$ cat config.mk
export PLATFORM = ihp-sg13g2
export DESIGN_NAME = cm_bank
export DESIGN_NICKNAME = d
export VERILOG_FILES = /design/src/rtl/cm_pkg.sv /design/src/rtl/cm_rd_port.sv /design/src/rtl/cm_bank.sv
export SDC_FILE = /design/constraint.sdc
export NUM_CORES = 1
export LEC_CHECK = 0
export BUFFER_PORTS_ARGS = -buffer_cell sg13g2_buf_1
export CORE_MARGIN = 24
export CORE_UTILIZATION = 60
export CTS_BUF_LIST = sg13g2_buf_4 sg13g2_buf_8
export DETAILED_ROUTE_END_ITERATION = 10
export GPL_TIMING_DRIVEN = 1
export PLACE_DENSITY_LB_ADDON = 0.1
export SKIP_CTS_REPAIR_TIMING = 1
export SKIP_LAST_GASP = 1
export SYNTH_ARGS = -nofsm -noshare
export SYNTH_HDL_FRONTEND = slang
export SYNTH_HIERARCHICAL = 1
export SYNTH_SLANG_ARGS = --single-unit
$ cat constraint.sdc
create_clock -name clock -period 2.9 [get_ports clock]
set_clock_uncertainty 0.05 [all_clocks]
set_input_delay 0 -clock clock [delete_from_list [all_inputs] [get_ports clock]]
set_output_delay 0 -clock clock [all_outputs]
set_load 0.01 [all_outputs]
$ cat src/rtl/cm_pkg.sv
// Shared definitions for the image-parameter constant bank: the well-known
// addresses, their power-up values and the bank's two-state lifecycle.
package cm_pkg;

  localparam int CM_ADDR_SRC_FIRST = 3;
  localparam int CM_ADDR_DST_FIRST = 4;
  localparam int CM_ADDR_SRC_LAST  = 5;
  localparam int CM_ADDR_SRC_WIDTH = 6;

  localparam int CM_DEF_SRC_FIRST = 0;
  localparam int CM_DEF_DST_FIRST = 10000;
  localparam int CM_DEF_SRC_LAST  = 8259;
  localparam int CM_DEF_SRC_WIDTH = 118;

  typedef enum logic {CM_INIT, CM_RUN} cm_state_t;

  // Power-up contents; callers truncate the result to their data width.
  function automatic logic [31:0] cm_default(input int idx);
    case (idx)
      CM_ADDR_SRC_FIRST: return 32'(CM_DEF_SRC_FIRST);
      CM_ADDR_DST_FIRST: return 32'(CM_DEF_DST_FIRST);
      CM_ADDR_SRC_LAST:  return 32'(CM_DEF_SRC_LAST);
      CM_ADDR_SRC_WIDTH: return 32'(CM_DEF_SRC_WIDTH);
      default:           return 32'd0;
    endcase
  endfunction

endpackage

$ cat src/rtl/cm_rd_port.sv
// One registered read port of the constant bank, with write-first bypass
// when the same-cycle write targets the address being read.
module cm_rd_port #(
  parameter int DATA_W = 20,
  parameter int ADDR_W = 3
) (
  input  logic              clock,
  input  logic              reset,
  input  logic              rd_en,
  input  logic [ADDR_W-1:0] rd_addr,
  input  logic [DATA_W-1:0] mem [2**ADDR_W],
  input  logic              wr_we,
  input  logic [ADDR_W-1:0] wr_addr,
  input  logic [DATA_W-1:0] wr_data,
  output logic [DATA_W-1:0] rd_data,
  output logic              rd_valid
);

  always_ff @(posedge clock) begin
    if (reset) begin
      rd_data  <= '0;
      rd_valid <= 1'b0;
    end else begin
      rd_valid <= rd_en;
      if (rd_en) begin
        if (wr_we && (wr_addr == rd_addr)) rd_data <= wr_data;
        else                               rd_data <= mem[rd_addr];
      end
    end
  end

endmodule

$ cat src/rtl/cm_bank.sv
// Image-parameter constant bank: self-loads defaults after reset, then serves
// NUM_RD registered read ports and one write port. Optional write lock: CM_LOCK_EN.
//
//   state   | meaning
//   CM_INIT | loading default(idx) into mem[idx], one entry per cycle
//   CM_RUN  | defaults loaded, reads and writes accepted
module cm_bank
  import cm_pkg::*;
#(
  parameter int DATA_W = 20,
  parameter int ADDR_W = 3,
  parameter int NUM_RD = 2
) (
  input  logic                     clock,
  input  logic                     reset,
  input  logic                     wr_en,
  input  logic [ADDR_W-1:0]        wr_addr,
  input  logic [DATA_W-1:0]        wr_data,
  input  logic [NUM_RD-1:0]        rd_en,
  input  logic [NUM_RD*ADDR_W-1:0] rd_addr,
  output logic [NUM_RD*DATA_W-1:0] rd_data,
  output logic [NUM_RD-1:0]        rd_valid,
  output logic                     ready,
`ifdef CM_LOCK_EN
  input  logic                     lock_set,
  output logic                     locked,
`endif
  output logic                     wr_err
);

  localparam int DEPTH = 2**ADDR_W;

  logic [DATA_W-1:0] mem [DEPTH];
  cm_state_t         state_q;
  logic [ADDR_W-1:0] idx_q;
  logic              wr_blocked;
  logic              init_we;
  logic              run_we;

`ifdef CM_LOCK_EN
  assign wr_blocked = locked;
`else
  assign wr_blocked = 1'b0;
`endif

  assign init_we = !reset && (state_q == CM_INIT);
  assign run_we  = !reset && (state_q == CM_RUN) && wr_en && !wr_blocked;

  always_ff @(posedge clock) begin
    if (reset) begin
      state_q <= CM_INIT;
      idx_q   <= '0;
      ready   <= 1'b0;
      wr_err  <= 1'b0;
`ifdef CM_LOCK_EN
      locked  <= 1'b0;
`endif
    end else begin
      wr_err <= wr_en && ((state_q == CM_INIT) || wr_blocked);
      if (state_q == CM_INIT) begin
        idx_q <= idx_q + 1'b1;
        if (idx_q == ADDR_W'(DEPTH - 1)) begin
          state_q <= CM_RUN;
          ready   <= 1'b1;
        end
      end else begin
`ifdef CM_LOCK_EN
        if (lock_set) locked <= 1'b1;
`endif
      end
    end
  end

  // Storage has no reset of its own: the INIT sweep rewrites every entry.
  always_ff @(posedge clock) begin
    if (init_we)     mem[idx_q]   <= DATA_W'(cm_default(int'(idx_q)));
    else if (run_we) mem[wr_addr] <= wr_data;
  end

  for (genvar i = 0; i < NUM_RD; i++) begin : g_rd
    cm_rd_port #(
      .DATA_W (DATA_W),
      .ADDR_W (ADDR_W)
    ) u_rd_port (
      .clock    (clock),
      .reset    (reset),
      .rd_en    (rd_en[i] && (state_q == CM_RUN)),
      .rd_addr  (rd_addr[i*ADDR_W +: ADDR_W]),
      .mem      (mem),
      .wr_we    (run_we),
      .wr_addr  (wr_addr),
      .wr_data  (wr_data),
      .rd_data  (rd_data[i*DATA_W +: DATA_W]),
      .rd_valid (rd_valid[i])
    );
  end

endmodule

Yosys cells after proc, flatten, opt, wreduce, memory -nomap -nowiden
Cells that the tools add are included.
{"block": "totals", "elab_cells": 67, "input_bits": 34, "reg_bits": 208, "out_inout_bits": 44}
{"block": "classes", "addsub": 1, "n_bitwise": 5, "n_mux": 20, "n_reduce_logical": 13, "eq_ne": 6, "magnitude_cmp": 6}
{"op": "$bwmux 160", "count": 2}
{"op": "$mux 160", "count": 2}
{"op": "$mux 20", "count": 9}
{"op": "$bmux 20 s3", "count": 2}
{"op": "$demux 20 s3", "count": 2}
{"op": "$pmux 14 s3", "count": 1}
{"op": "$ge 4x4->1 const B", "count": 4}
{"op": "$not 3->4", "count": 4}
{"op": "$eq 3x3->1 const B", "count": 4}
{"op": "$logic_and 1x1->1", "count": 10}
{"op": "$lt 4x1->1 const B", "count": 2}
{"op": "$eq 3x3->1", "count": 2}
{"op": "$add 3x1->3 const B", "count": 1}
{"op": "$mux 1", "count": 2}
{"op": "$reduce_and 2->1", "count": 1}
{"op": "$reduce_bool 2->1", "count": 1}
{"op": "$logic_not 1->1", "count": 1}
{"op": "$not 1->1", "count": 1}

Longest topological paths before layout
Gate-level depths: netlist (run 1).
{"block": "depth", "ltp_word": 8, "mapped_depth": 9, "mapped_depth_nobuf": 6}

By module
Netlist (run 1), hierarchy kept.
{"module": "cm_bank", "n_inst": 1, "area_per_inst_um2": 13459.1, "cells_each": 623, "seq_area_each_um2": 8132.1}
{"module": "cm_rd_port", "n_inst": 2, "area_per_inst_um2": 4005.0, "cells_each": 232, "seq_area_each_um2": 1028.8}

Worst setup path after synthesis (run 1)
No wires, ideal clock.
{"block": "synth_timing", "path_type": "register to register", "from": "register idx_q[1]", "to": "register mem[29] (netlist bit)", "required_ns": 2.728, "stages_incl_launch_ff": 8, "period_less_slack_ns": 1.170, "slack_ns": 1.730, "path_buffers": 3, "arrival_ns": 0.998, "setup_time_ns": 0.122, "path_cell_list": "dfrbpq_1 buf_4 inv_1 nor4_2 or2_1 buf_2 buf_8 mux2_1"}
{"block": "synth_via", "elab_chain_cells": 7, "word_cells_on_any_way": 13, "classes_between": "order compare (2); eq/ne (3); mux (6); bitwise (1); reduce/logical (1)"}
{"item": "start: declaration", "line_no": "cm_bank.sv:35", "source": "logic [ADDR_W-1:0] idx_q;"}
{"item": "start signal: assignment", "line_no": "cm_bank.sv:61", "source": "idx_q <= idx_q + 1'b1;"}
{"item": "$not 3->4 (not written as such)", "line_no": "cm_bank.sv:76", "source": "if (init_we) mem[idx_q] <= DATA_W'(cm_default(int'(idx_q)));"}
{"item": "$ge 4x4->1 (not written as such) / $lt 4x1->1 (equally long branches)", "line_no": "cm_bank.sv:76"}
{"item": "$logic_and 1x1->1 (not written as such)", "line_no": "cm_bank.sv:76"}
{"item": "$mux 20 (not written as such)", "line_no": "cm_bank.sv:76"}
{"item": "$demux 20 s3", "line_no": "cm_bank.sv:76"}
{"item": "$bwmux 160 *", "line_no": "cm_bank.sv:76"}
{"item": "$mux 160 *", "line_no": "cm_bank.sv:76"}
{"item": "end signal: indexed assignment", "line_no": "cm_bank.sv:76"}
{"item": "end signal: indexed assignment", "line_no": "cm_bank.sv:77", "source": "else if (run_we) mem[wr_addr] <= wr_data;"}
{"item": "end: declaration", "line_no": "cm_bank.sv:33", "source": "logic [DATA_W-1:0] mem [DEPTH];"}
Mark *: on every way between the ends. The rest lies on a longest branch, timed or not. The select of a mux whose other input is x is not followed.
A chain may end at the register's enable or synchronous reset.

Final worst setup path (run 1)
{"block": "layout_timing", "from": "register state_q", "to": "register g_rd[1].u_rd_port.rd_data[19]"}
{"block": "layout_via", "elab_chain_cells": 4, "word_cells_on_any_way": 5, "classes_between": "mux (1); reduce/logical (4)"}
{"item": "start: declaration", "line_no": "cm_bank.sv:34", "source": "cm_state_t state_q;"}
{"item": "start signal: assignment", "line_no": "cm_bank.sv:51", "source": "state_q <= CM_INIT;"}
{"item": "start signal: assignment", "line_no": "cm_bank.sv:63", "source": "state_q <= CM_RUN;"}
{"item": "$logic_and 1x1->1 (2 in a row)", "line_no": "cm_bank.sv:47", "source": "assign run_we = !reset && (state_q == CM_RUN) && wr_en && !wr_blocked;"}
{"item": "via run_we", "line_no": "cm_bank.sv:38", "source": "logic run_we;"}
{"item": "$logic_and 1x1->1", "line_no": "cm_rd_port.sv:26", "source": "if (wr_we && (wr_addr == rd_addr)) rd_data <= wr_data;"}
{"item": "$mux 20", "line_no": "cm_rd_port.sv:26"}
{"item": "end signal: assignment", "line_no": "cm_rd_port.sv:26"}
{"item": "end signal: assignment", "line_no": "cm_rd_port.sv:27", "source": "else rd_data <= mem[rd_addr];"}
{"item": "end: declaration", "line_no": "cm_rd_port.sv:15", "source": "output logic [DATA_W-1:0] rd_data,"}
The timed path passes the listed nets, and every way through them passes these cells.

==> results of run 1 <==
-- how the worst min path moves through the flow --
| stage | start | endpoint | slack (ns) | cells past startpoint |
|---|---|---|---|---|
| after floorplan | wr_en | wr_err$_SDFF_PP0_ | 0.03 | 2 |
| after global placement | wr_en | wr_err$_SDFF_PP0_ | 0.14 | 3 |
| after detailed placement | wr_en | wr_err$_SDFF_PP0_ | 0.14 | 3 |
| after CTS | wr_en | wr_err$_SDFF_PP0_ | -0.16 | 3 |
| after global routing | wr_data[6] | g_rd[1].u_rd_port/rd_data[6]$_SDFFE_PP0P_ | 0.005 | 3 |
| final | wr_data[6] | g_rd[1].u_rd_port/rd_data[6]$_SDFFE_PP0P_ | 0.006 | 3 |
-- power by group through the flow --
stage                     registers [W]  clock network (W)  logic, W
after floorplan                 0.00414                  0  0.000484
after global placement          0.00417                  0  0.000603
after detailed placement        0.00417                  0  0.000607
after CTS                       0.00413            0.00156  0.000611
after global routing            0.00414            0.00166  0.000688
final                           0.00414            0.00156  0.000640
-- state kept, by name, summed over array words and instances (netlist names) --
| register | cells |
|---|---|
| state_q | 1 |
| mem | 160 |
| wr_err | 1 |
| idx_q | 3 |
| g_rd.u_rd_port/rd_valid | 2 |
| ready | 1 |
| g_rd.u_rd_port/rd_data | 40 |
-- logic make-up after synthesis --
| group | synth area share, % |
|---|---|
| AOI/OAI and AO/OA | 7.29 |
| xor gates and xnor gates | 0.541 |
| buffers and inverters | 5.13 |
| DFF | 47.5 |
| muxes | 25.0 |
| other | 0.101 |
| and+or+nand+nor | 14.5 |
-- per-layer routing --
layer,track usage [%],routed length (um),vias up
Metal5,0,0,-
Metal4,0.157,1560,0
Metal3,19.1,22900,238
Metal2,24.8,22200,4121
Metal1,-,-,4544
-- critical path, cell delays in order (launching register included) --
cell      delay [ns]
dfrbpq_1        0.21
buf_1           0.18
inv_1           0.09
nor2_1          0.15
nand3b_1        0.11
nor4_1          0.61
buf_1           0.31
a22oi_1         0.13
o21ai_1         0.07
-- cell type report --
cell class | instances | area share [%]
tie | 208 | 6.20
sequential | 208 | 41.8
clock buffer | 33 | 3.19
inverter | 21 | 0.469
timing repair buffer | 196 | 6.62
multi-input combinational | 766 | 41.7
-- cells in the mapped netlist --
master | n | share of area, %
xnor2_1 | 2 | 0.14
and3_1 | 1 | 0.059
xor2_1 | 6 | 0.41
buf_2 | 31 | 1.3
inv_1 | 21 | 0.53
nor3_2 | 1 | 0.076
nand3b_1 | 12 | 0.71
mux2_1 | 174 | 15
nand2b_1 | 10 | 0.42
nor2b_1 | 25 | 1.1
tiehi | 3 | 0.10
a21oi_1 | 39 | 1.6
buf_4 | 7 | 0.47
and2_1 | 47 | 2.0
o21ai_1 | 46 | 1.9
nand2b_2 | 1 | 0.068
dfrbpq_1 | 208 | 47
mux4_1 | 58 | 10
nor3_1 | 2 | 0.085
buf_16 | 1 | 0.21
a21o_1 | 7 | 0.41
a22oi_1 | 65 | 3.3
or2_1 | 38 | 1.6
buf_1 | 38 | 1.3
nand2_2 | 2 | 0.10
nor4_2 | 4 | 0.41
nand2_1 | 32 | 1.1
nor4_1 | 2 | 0.10
nor2_1 | 174 | 5.9
nand3_1 | 15 | 0.63
or4_1 | 2 | 0.14
buf_8 | 12 | 1.3
and4_1 | 1 | 0.068
-- through the flow --
step           worst slack, ns  utilization, %  instance area, um^2  cells
2_1_floorplan             1.73               -                23000   1292
3_3_place_gp              1.04            66.4                23300   1379
3_5_place_dp             0.944            66.4                23300   1379
4_1_cts                  0.918            68.6                24000   1412
5_1_grt                  0.763            69.6                24400   1432
6_report                 0.841            69.6                24400   1432
==> summary.md, run 1 <==
| Metric | Value |
|---|---|
| Reg2reg setup slack | `0.84 ns` |
| First-pass GRT wire length | `around 69000 um` |
| Part of the power in combinational logic | `between 10% and 20%` |
| Synth warn | `5` |
| Reg-to-Reg Start | `state_q$_SDFF_PP0_` |
| Vias in the first global route | `9107` |
| Starting Density | `61.3%` |
| Global placer's final weighted congestion | `0.515` |
| Reg power frac | `65.3%` |
| Antenna Cells | `0` |
| # fillers | `1602` |
| Die Wd | `237 um` |
| P_int | `0.00523 W` |
| RSZ-0062 raised after global routing | `no` |
| Status | `finished, final reports clean` |
| Max-fanout violation count | `0` |
| Clock power frac | `24.6%` |
| Via count | `a little under 9000` |
| CP Class | `reg -> reg` |
| Setup TNS | `0 ns` |
| Core Region | `roughly 0.035 mm^2` |
| Cell leakage power | `slightly below 800 nW` |
| Sequential share of the synthesized area | `47.5%` |
| Net Sw Power | `around 0.0011 W` |
| Sequential Area | `between 0.01 and 0.015 mm^2` |
| Initial antenna violation count | `0` |
| Synth-to-layout area growth | `13.5%` |
| Sw frac | `approximately 17%` |
| Die Area | `between 0.05 and 0.06 mm^2` |
| Cells after Synth | `around 1100` |
| Worst Hold Class | `in -> reg` |
| Worst-Margin Slew | `0.777 ns` |
| Max-slew violation count | `0` |
| Mapped Area | `0.0215 mm^2` |
| Achievable frequency | `486 MHz` |
| Period utilization | `between 70% and 80%` |
| Skew-Pair Late Insertion Delay | `about 0.27 ns` |
| Critical Path RT | `roughly 3.0 ns` |
| #FFs+latches synth | `between 200 and 250` |
| Total wire length | `about 47000 um` |
| Most frequent cells in the layout | `dfrbpq_1 (208), tiehi (208), nor2_1 (174), mux2_1 (174), buf_1 (171)` |
| Total Nets Final | `1466` |
| Final Power | `approximately 0.0063 W` |
| Root Driver | `buf_8` |
| Number of buffers added on ports | `between 70 and 80` |
| CP Launch Type | `register` |
| Std-Cell Rows | `49` |
| CTS tree | `done` |
| Mean cell area of the mapped netlist | `a little under 20 um^2` |
| Worst-path clk slew | `~0.030 ns` |
| Clock sinks | `208` |
| Drt wl/cell | `32.6 um` |
| Peak supply drop | `about 4.2 mV` |
| Die Y | `between 200 and 250 um` |
| Crit. Startpoint | `state_q$_SDFF_PP0_` |
| Htree depth | `2` |
| Global route overflow | `0` |
| DR vias/cell | `6.22` |
| Tap cells | `0` |
| Synth cell types | `33` |
| Min Tclk post-route | `~2 ns` |
| Crit path capture | `g_rd[1].u_rd_port/rd_data[19]$_SDFFE_PP0P_` |
| DRC Markers | `0` |
| Slew HR | `69.0%` |
| Largest net degree at the start of global routing | `9` |
| WHS | `between 0.005 and 0.006 ns` |
| Drt pass-1 iters | `4` |
| Number of top-level pins | `78` |
| FF-to-FF End | `g_rd[1].u_rd_port/rd_data[19]$_SDFFE_PP0P_` |
| CP arrival | `approximately 2.1 ns` |
| Max-cap violations | `0` |
| Clock Path Buffers | `3` |
| Reg2reg path depth | `8` |
| Share of layout cells above drive strength 1 | `under 10%` |
| Peak fanout along the critical path | `8` |
| Multi-input gate area | `roughly 0.010 mm^2` |
| TritonCTS Buffers | `31` |
| Post-route ant nets | `0` |
| Detailed Route Iter0 Violations | `542` |
| Detailed placement HPWL | `roughly 37000 um` |
| Pwr per Cell Area | `~260 mW/mm^2` |
| CP Capture Type | `register` |
| Gr usage total | `10.9%` |
| Endpoints failing hold | `0` |
| Final Setup Violations | `0` |
Power figures use the tool's default switching activity.
==> run 2, diff against run 1 <==
==> constraint.sdc (replaced) <==
create_clock -name clock -period 2.1 [get_ports clock]
set_clock_uncertainty 0.05 [all_clocks]
set_input_delay 0 -clock clock [delete_from_list [all_inputs] [get_ports clock]]
set_output_delay 0 -clock clock [all_outputs]
set_load 0.01 [all_outputs]
==> summary.md, run 2 (synthesized netlist as in run 1, its figures left out) <==
| Metric | Value |
|---|---|
| Post-route cell area | `0.0246 mm^2 (was 0.0244 mm^2)` |
| Max-fanout violation count | `0 (unchanged)` |
| Worst path max stage delay | `0.42 ns (was 0.61 ns)` |
| Sequential Area | `0.0102 mm^2 (unchanged)` |
| Worst-path clk slew | `0.03 ns (about the same)` |
| Die Y | `237 um (unchanged)` |
| # fillers | `1592 (was 1602)` |
| Min Tclk post-route | `around 1.7 ns` |
| Cell mode on critical path | `buf_1 (unchanged)` |
| Synth-to-layout area growth | `14.5% (was 13.5%)` |
| Peak supply drop | `6.23 mV (was 4.23 mV)` |
| RSZ-0062 raised after global routing | `no (unchanged)` |
| First-pass GRT wire length | `69800 um (was 69200 um)` |
| Setup TNS | `0 ns (unchanged)` |
| Max-slew violation count | `0 (unchanged)` |
| Global route overflow | `0 (unchanged)` |
| Period utilization | `between 80% and 90%` |
| Drt pass-1 iters | `5 (was 4)` |
| Starting Density | `61.3% (unchanged)` |
| Final worst slack | `0.395 ns (was 0.841 ns)` |
| Total wire length | `47100 um (was 46700 um)` |
| Detailed placement HPWL | `37600 um (was 36700 um)` |
| Pwr per Cell Area | `356 mW/mm^2 (was 260 mW/mm^2)` |
| CTS tree | `done (unchanged)` |
| Slowest-stage cell, CP | `nor4_1 (unchanged)` |
| Final Setup Violations | `0 (unchanged)` |
| Htree depth | `2 (unchanged)` |
| TritonCTS Buffers | `31 (unchanged)` |
| Reg-to-Reg Start | `state_q$_SDFF_PP0_ (unchanged)` |
| Share of layout cells above drive strength 1 | `3.85% (was 3.21%)` |
| Total Nets Final | `1488 (was 1466)` |
| CP arrival | `1.79 ns (was 2.14 ns)` |
| Vias in the first global route | `9181 (was 9107)` |
| Largest net degree at the start of global routing | `9 (unchanged)` |
| WHS | `0.0662 ns (was 0.00587 ns)` |
| Antenna Cells | `0 (unchanged)` |
| Worst-Margin Slew | `0.510 ns (was 0.777 ns)` |
| Multi-input gate area | `0.0102 mm^2 (unchanged)` |
| Achievable frequency | `586 MHz` |
| Root Driver | `buf_8 (unchanged)` |
| Detailed Route Iter0 Violations | `584 (was 542)` |
| Endpoints failing hold | `0 (unchanged)` |
| Worst Hold Class | `in -> reg (unchanged)` |
| Gr usage total | `11.0% (was 10.9%)` |
| Critical Path RT | `2.19 ns (was 2.98 ns)` |
| Hold Crit Start | `rd_en[0] (was wr_data[6])` |
| Tap cells | `0 (unchanged)` |
| CP Class | `in -> reg (was reg -> reg)` |
| Number of flip-flops in the largest register | `160 (unchanged)` |
| Clock Path Buffers | `3 (unchanged)` |
| Number of buffers added on ports | `77 (unchanged)` |
| DRC Markers | `0 (unchanged)` |
| Most frequent cells in the layout | `dfrbpq_1 (208), tiehi (208), buf_1 (181) (was dfrbpq_1 (208), tiehi (208), nor2_1 (174), mux2_1 (174), buf_1 (171))` |
| Die Wd | `237 um (unchanged)` |
| Cell Area, Placed | `0.0235 mm^2 (was 0.0233 mm^2)` |
| Drt wl/cell | `32.4 um (was 32.6 um)` |
| Slew HR | `79.7% (was 69.0%)` |
| Std-Cell Rows | `49 (unchanged)` |
| DR vias/cell | `6.13 (was 6.22)` |
| Top flop regs | `mem x160, g_rd.u_rd_port/rd_data x40, idx_q x3 (unchanged)` |
| Post-route ant nets | `0 (unchanged)` |
| Skew-Pair Late Insertion Delay | `0.27 ns (about the same)` |
| CP Launch Type | `input pin (was register)` |
| CP Capture Type | `register (unchanged)` |
| Initial antenna violation count | `0 (unchanged)` |
| Global placer's final weighted congestion | `0.523 (was 0.515)` |
| Crit. Startpoint | `reset (was state_q$_SDFF_PP0_)` |
| Peak fanout along the critical path | `8 (unchanged)` |
| Via count | `8911 (was 8903)` |
| Number of top-level pins | `78 (unchanged)` |
| Clock sinks | `208 (unchanged)` |
| Critical path, cell by cell | `dlygate4sd3_1 -> buf_1 -> nand2b_2 -> nor2_1 -> nand3b_1 -> nor4_1 -> buf_1 -> a22oi_1 -> o21ai_1 (was buf_1 -> inv_1 -> nor2_1 -> nand3b_1 -> nor4_1 -> buf_1 -> a22oi_1 -> o21ai_1)` |
| Core Region | `0.0350 mm^2 (unchanged)` |
| Pre-CTS setup slack | `0.469 ns (was 0.944 ns)` |
| Largest Register | `mem (unchanged)` |
| Cell leakage power | `782 nW (was 794 nW)` |
| Status | `finished, final reports clean (unchanged)` |
| Die Area | `0.0562 mm^2 (unchanged)` |
| Max-cap violations | `0 (unchanged)` |
## run 2: stage by stage
stage	utilization (%)	instances	power [W]
final	70.2	1454	0.00875
after global routing	70.2	1454	0.00897
after CTS	69.2	1432	0.00871
after detailed placement	67.0	1399	0.00661
after global placement	67.0	1399	0.00660
after floorplan	-	1292	0.00639
## run 2: where the power goes
part           internal [W]  switching (W)  total, W
Sequential          0.00561       0.000103   0.00571
Clock               0.00116       0.000989   0.00215
Combinational      0.000462       0.000427  0.000888
## run 2: routing by layer
metal / vias to the layer above / routed length [um] / GRT usage, %
Metal5: - / 12 / 0
Metal4: 2 / 2050 / 0.149
Metal3: 251 / 22600 / 18.8
Metal2: 4065 / 22500 / 25.9
Metal1: 4593 / - / -
## run 2: worst max-delay path, delay by kind of cell
family	cells	cell delay (ns)
buffers and inverters	3	0.77
and+or+nand+nor	4	0.87
AOI/OAI and AO/OA	2	0.17
## run 2: worst paths after layout
check	to	cells past startpoint	slack, ns
max	g_rd[0].u_rd_port/rd_data[17]$_SDFFE_PP0P_	9	0.39
max reg2reg	mem[54]$_DFFE_PP_	6	0.41
min	g_rd[0].u_rd_port/rd_valid$_SDFF_PP0_	3	0.07
min reg2reg	g_rd[1].u_rd_port/rd_data[12]$_SDFFE_PP0P_	2	0.27
## run 2: final cells by class
| cell class | count | area share [%] |
|---|---|---|
| timing repair buffer | 218 | 7.48 |
| multi-input combinational | 766 | 41.3 |
| inverter | 21 | 0.465 |
| sequential | 208 | 41.4 |
| tie | 208 | 6.14 |
| clock buffer | 33 | 3.17 |
==> run 3, diff against run 2 <==
--- a/config.mk
+++ b/config.mk
@@ -5,6 +5,7 @@
 export SDC_FILE = /design/constraint.sdc
 export NUM_CORES = 1
 export LEC_CHECK = 0
+export ABC_AREA = 1
 export BUFFER_PORTS_ARGS = -buffer_cell sg13g2_buf_1
 export CORE_MARGIN = 24
 export CORE_UTILIZATION = 60
==> constraint.sdc (replaced) <==
create_clock -name clock -period 1.7 [get_ports clock]
set_clock_uncertainty 0.05 [all_clocks]
set_input_delay 0 -clock clock [delete_from_list [all_inputs] [get_ports clock]]
set_output_delay 0 -clock clock [all_outputs]
set_load 0.01 [all_outputs]
==> summary.md, run 3 <==
| Metric | Value |
|---|---|
| CP Launch Type | `input pin (unchanged)` |
| Worst path max stage delay | `0.34 ns (was 0.42 ns)` |
| Synth cell types | `26 (was 33)` |
| Number of buffers added on ports | `77 (unchanged)` |
| Pre-CTS setup slack | `0.146 ns (was 0.469 ns)` |
| Reg2reg path depth | `8 (was 6)` |
| Global route overflow | `0 (unchanged)` |
| Pwr per Cell Area | `384 mW/mm^2 (was 356 mW/mm^2)` |
| Synth area leaders | `dfrbpq_1 (40%), nand2_1 (16%), nand3_1 (15%), a21oi_2 (4.6%), nor2_1 (3.7%) (was dfrbpq_1 (47%), mux2_1 (15%), mux4_1 (10%), nor2_1 (5.9%), a22oi_1 (3.3%))` |
| Wire length on Metal2 | `30200 um (was 22500 um)` |
| FF-to-FF End | `mem[97]$_DFFE_PP_ (was mem[54]$_DFFE_PP_)` |
| Clock sinks | `208 (unchanged)` |
| CP Class | `in -> reg (unchanged)` |
| First-pass GRT wire length | `92800 um (was 69800 um)` |
| Total wire length | `60500 um (was 47100 um)` |
| Critical path, cell by cell | `dlygate4sd3_1 -> buf_1 -> inv_1 -> nor2_2 -> buf_2 -> buf_1 -> buf_1 -> buf_1 -> nand4_1 -> nand2_1 (was dlygate4sd3_1 -> buf_1 -> nand2b_2 -> nor2_1 -> nand3b_1 -> nor4_1 -> buf_1 -> a22oi_1 -> o21ai_1)` |
| Grt Metal4 use | `0.756% (was 0.149%)` |
| Post-route cell area | `0.0280 mm^2 (was 0.0246 mm^2)` |
| Antenna Cells | `0 (unchanged)` |
| Share of layout cells above drive strength 1 | `9.27% (was 3.85%)` |
| Die Area | `0.0645 mm^2 (was 0.0562 mm^2)` |
| Number of cells on the critical path | `10 (was 9)` |
| Sequential share of the synthesized area | `40.0% (was 47.5%)` |
| Synth cell count leaders | `nand2_1 (555), nand3_1 (425), dfrbpq_1 (208), nor2_1 (129), a21oi_2 (80) (was dfrbpq_1 (208), mux2_1 (174), nor2_1 (174), a22oi_1 (65), mux4_1 (58))` |
| Sequential Area | `0.0102 mm^2 (unchanged)` |
| Die Y | `254 um (was 237 um)` |
| Via count | `13900 (was 8911)` |
| TritonCTS Buffers | `31 (unchanged)` |
| Synth warn | `5 (unchanged)` |
| Cells after Synth | `1884 (was 1087)` |
| Min Tclk post-route | `1.56 ns` |
| Top-area cell type share of the netlist area | `40.0% (was 47.5%)` |
| GRT busiest layer | `Metal2 (unchanged)` |
| Critical path buffers and inverters | `7 (was 3)` |
| Htree depth | `2 (unchanged)` |
| Slowest-stage cell, CP | `dlygate4sd3_1 (was nor4_1)` |
| Cell mode on critical path | `buf_1 (unchanged)` |
| Detailed Route Iter0 Violations | `877 (was 584)` |
| Vias in the first global route | `13300 (was 9181)` |
| Cell Area, Placed | `0.0269 mm^2 (was 0.0235 mm^2)` |
| Max-slew violation count | `0 (unchanged)` |
| Largest net degree at the start of global routing | `9 (unchanged)` |
| CP arrival | `1.66 ns (was 1.79 ns)` |
| Hold Crit Depth | `5 (was 3)` |
| Metal3 routed WL | `26400 um (was 22600 um)` |
| RSZ-0062 raised after global routing | `no (unchanged)` |
| Detailed placement HPWL | `49100 um (was 37600 um)` |
| Multi-input gate area | `0.0124 mm^2 (was 0.0102 mm^2)` |
| Most frequent cells in the layout | `nand2_1 (555), nand3_1 (425), buf_1 (281) (was dfrbpq_1 (208), tiehi (208), buf_1 (181))` |
| Final Power | `0.0108 W (was 0.00875 W)` |
| Slew HR | `82.3% (was 79.7%)` |
| Util after Layout | `67.9% (was 70.2%)` |
| Endpoints failing hold | `0 (unchanged)` |
| Peak supply drop | `16.5 mV (was 6.23 mV)` |
| Drt pass-1 iters | `5 (unchanged)` |
| CP Capture Type | `register (unchanged)` |
| Number of top-level pins | `78 (unchanged)` |
| Total Nets Final | `2320 (was 1488)` |
| Achievable frequency | `642 MHz` |
| Worst Hold Path EP | `g_rd[0].u_rd_port/rd_data[2]$_SDFFE_PP0P_ (was g_rd[0].u_rd_port/rd_valid$_SDFF_PP0_)` |
| Top-count cell post-synth | `nand2_1 (was dfrbpq_1)` |
| Worst-path clk slew | `0.04 ns (was 0.03 ns)` |
| #FFs+latches synth | `208 (unchanged)` |
| GR Util Metal2 | `30.3% (was 25.9%)` |
| Drt wl/cell | `26.5 um (was 32.4 um)` |
| Top flop regs | `mem x160, g_rd.u_rd_port/rd_data x40, idx_q x3 (unchanged)` |
| Skew-Pair Late Insertion Delay | `0.28 ns (was 0.27 ns)` |
| Status | `finished, final reports clean (unchanged)` |
| Metal4 WL post-DR | `3890 um (was 2050 um)` |
| Std-Cell Rows | `53 (was 49)` |
| Worst-Margin Slew | `0.444 ns (was 0.510 ns)` |
| Setup TNS | `0 ns (unchanged)` |
| Synth-to-layout area growth | `10.1% (was 14.5%)` |
| Worst Hold Class | `in -> reg (unchanged)` |
| Peak fanout along the critical path | `8 (unchanged)` |
| Commonest non-fill, non-tap cell in the layout | `nand2_1` |
| Largest Register | `mem (unchanged)` |
| Post-route ant nets | `0 (unchanged)` |
| Cell taking the most area after synthesis | `dfrbpq_1 (unchanged)` |
| Period utilization | `between 90% and 100%` |
| Number of flip-flops in the largest register | `160 (unchanged)` |
| Core Region | `0.0413 mm^2 (was 0.0350 mm^2)` |
| Die Wd | `254 um (was 237 um)` |
| Initial antenna violation count | `0 (unchanged)` |
| Starting Density | `61.7% (was 61.3%)` |
| Gr usage total | `12.1% (was 11.0%)` |
| Primary FF master, synth | `dfrbpq_1 (unchanged)` |
| Final Setup Violations | `0 (unchanged)` |
| Max-fanout violation count | `0 (unchanged)` |
| DR vias/cell | `6.08 (was 6.13)` |
| Cell leakage power | `932 nW (was 782 nW)` |
| Root Driver | `buf_8 (unchanged)` |
| Reg-to-Reg Start | `state_q$_SDFF_PP0_ (unchanged)` |
| Mean cell area of the mapped netlist | `13.5 um^2 (was 19.8 um^2)` |
| Mapped Area | `0.0255 mm^2 (was 0.0215 mm^2)` |
| Global placer's final weighted congestion | `0.557 (was 0.523)` |
| Clock Path Buffers | `3 (unchanged)` |
| Cell family with the largest share of critical-path delay | `buffers and inverters (was simple AND/OR/NAND/NOR gates)` |
| DRC Markers | `0 (unchanged)` |
| Hold Crit Start | `rd_en[0] (unchanged)` |
| Final worst slack | `0.143 ns (was 0.395 ns)` |
| CTS tree | `done (unchanged)` |
| Reg2reg setup slack | `0.15 ns (was 0.41 ns)` |
| Metal3 Use GR | `18.8% (about the same)` |
| # fillers | `2176 (was 1592)` |
| Critical Path RT | `1.80 ns (was 2.19 ns)` |
| Tap cells | `0 (unchanged)` |
| Max-cap violations | `0 (unchanged)` |
[run 3: routing by layer]
layer | share of wire, % | vias to the layer above
Metal5 | 0.0099 | -
Metal4 | 6.4 | 6
Metal2 | 50 | 6430
Metal3 | 44 | 568
Metal1 | - | 6898
[run 3: final cells by class]
class / instances / share of cell area, %
Clock buffer: 33 / 2.78
Inverter: 87 / 1.88
Multi-Input combinational cell: 1424 / 44.1
Sequential cell: 208 / 36.4
Tie cell: 208 / 5.39
Timing Repair Buffer: 326 / 9.53
[run 3: how the worst max path moves through the flow]
| stage | start | end |
|---|---|---|
| after floorplan | state_q$_SDFF_PP0_ | g_rd[0].u_rd_port/rd_data[18]$_SDFFE_PP0P_ |
| after global placement | reset | mem[38]$_DFFE_PP_ |
| after detailed placement | reset | mem[38]$_DFFE_PP_ |
| after CTS | state_q$_SDFF_PP0_ | mem[32]$_DFFE_PP_ |
| after global routing | state_q$_SDFF_PP0_ | mem[23]$_DFFE_PP_ |
| final | wr_en | mem[97]$_DFFE_PP_ |
[run 3: cell families (layout without fill, tap and decap cells)]
| family | after synthesis | after routing | synth area share, % |
|---|---|---|---|
| AO/OA/AOI/OAI | 144 | 144 | 6.84 |
| buffers and inverters | 249 | 446 | 11.4 |
| other | 3 | 208 | 0.0855 |
| flip-flops | 208 | 208 | 40.0 |
| XOR/XNOR | 4 | 4 | 0.228 |
| AND/OR/NAND/NOR | 1276 | 1276 | 41.4 |
[run 3: where the power goes]
group,switching [W],internal [W],total (W)
registers,0.000127,0.00690,0.00703
clock network,0.00126,0.00143,0.00269
logic,0.000682,0.000358,0.00104
total,0.00207,0.00869,0.0108
[run 3: per-stage QoR]
stage / std cells / hold WS (ns)
2_1_floorplan: 2089 / 0.0559
3_3_place_gp: 2231 / 0.187
3_5_place_dp: 2231 / 0.201
4_1_cts: 2264 / -0.0979
5_1_grt: 2286 / 0.0540
6_report: 2286 / 0.0695
[run 3: tightest hold or removal path, cell delays in order]
cell,delay (ns)
buf_1,0.05
nand2_1,0.04
inv_1,0.12
o21ai_1,0.12
a21oi_1,0.04
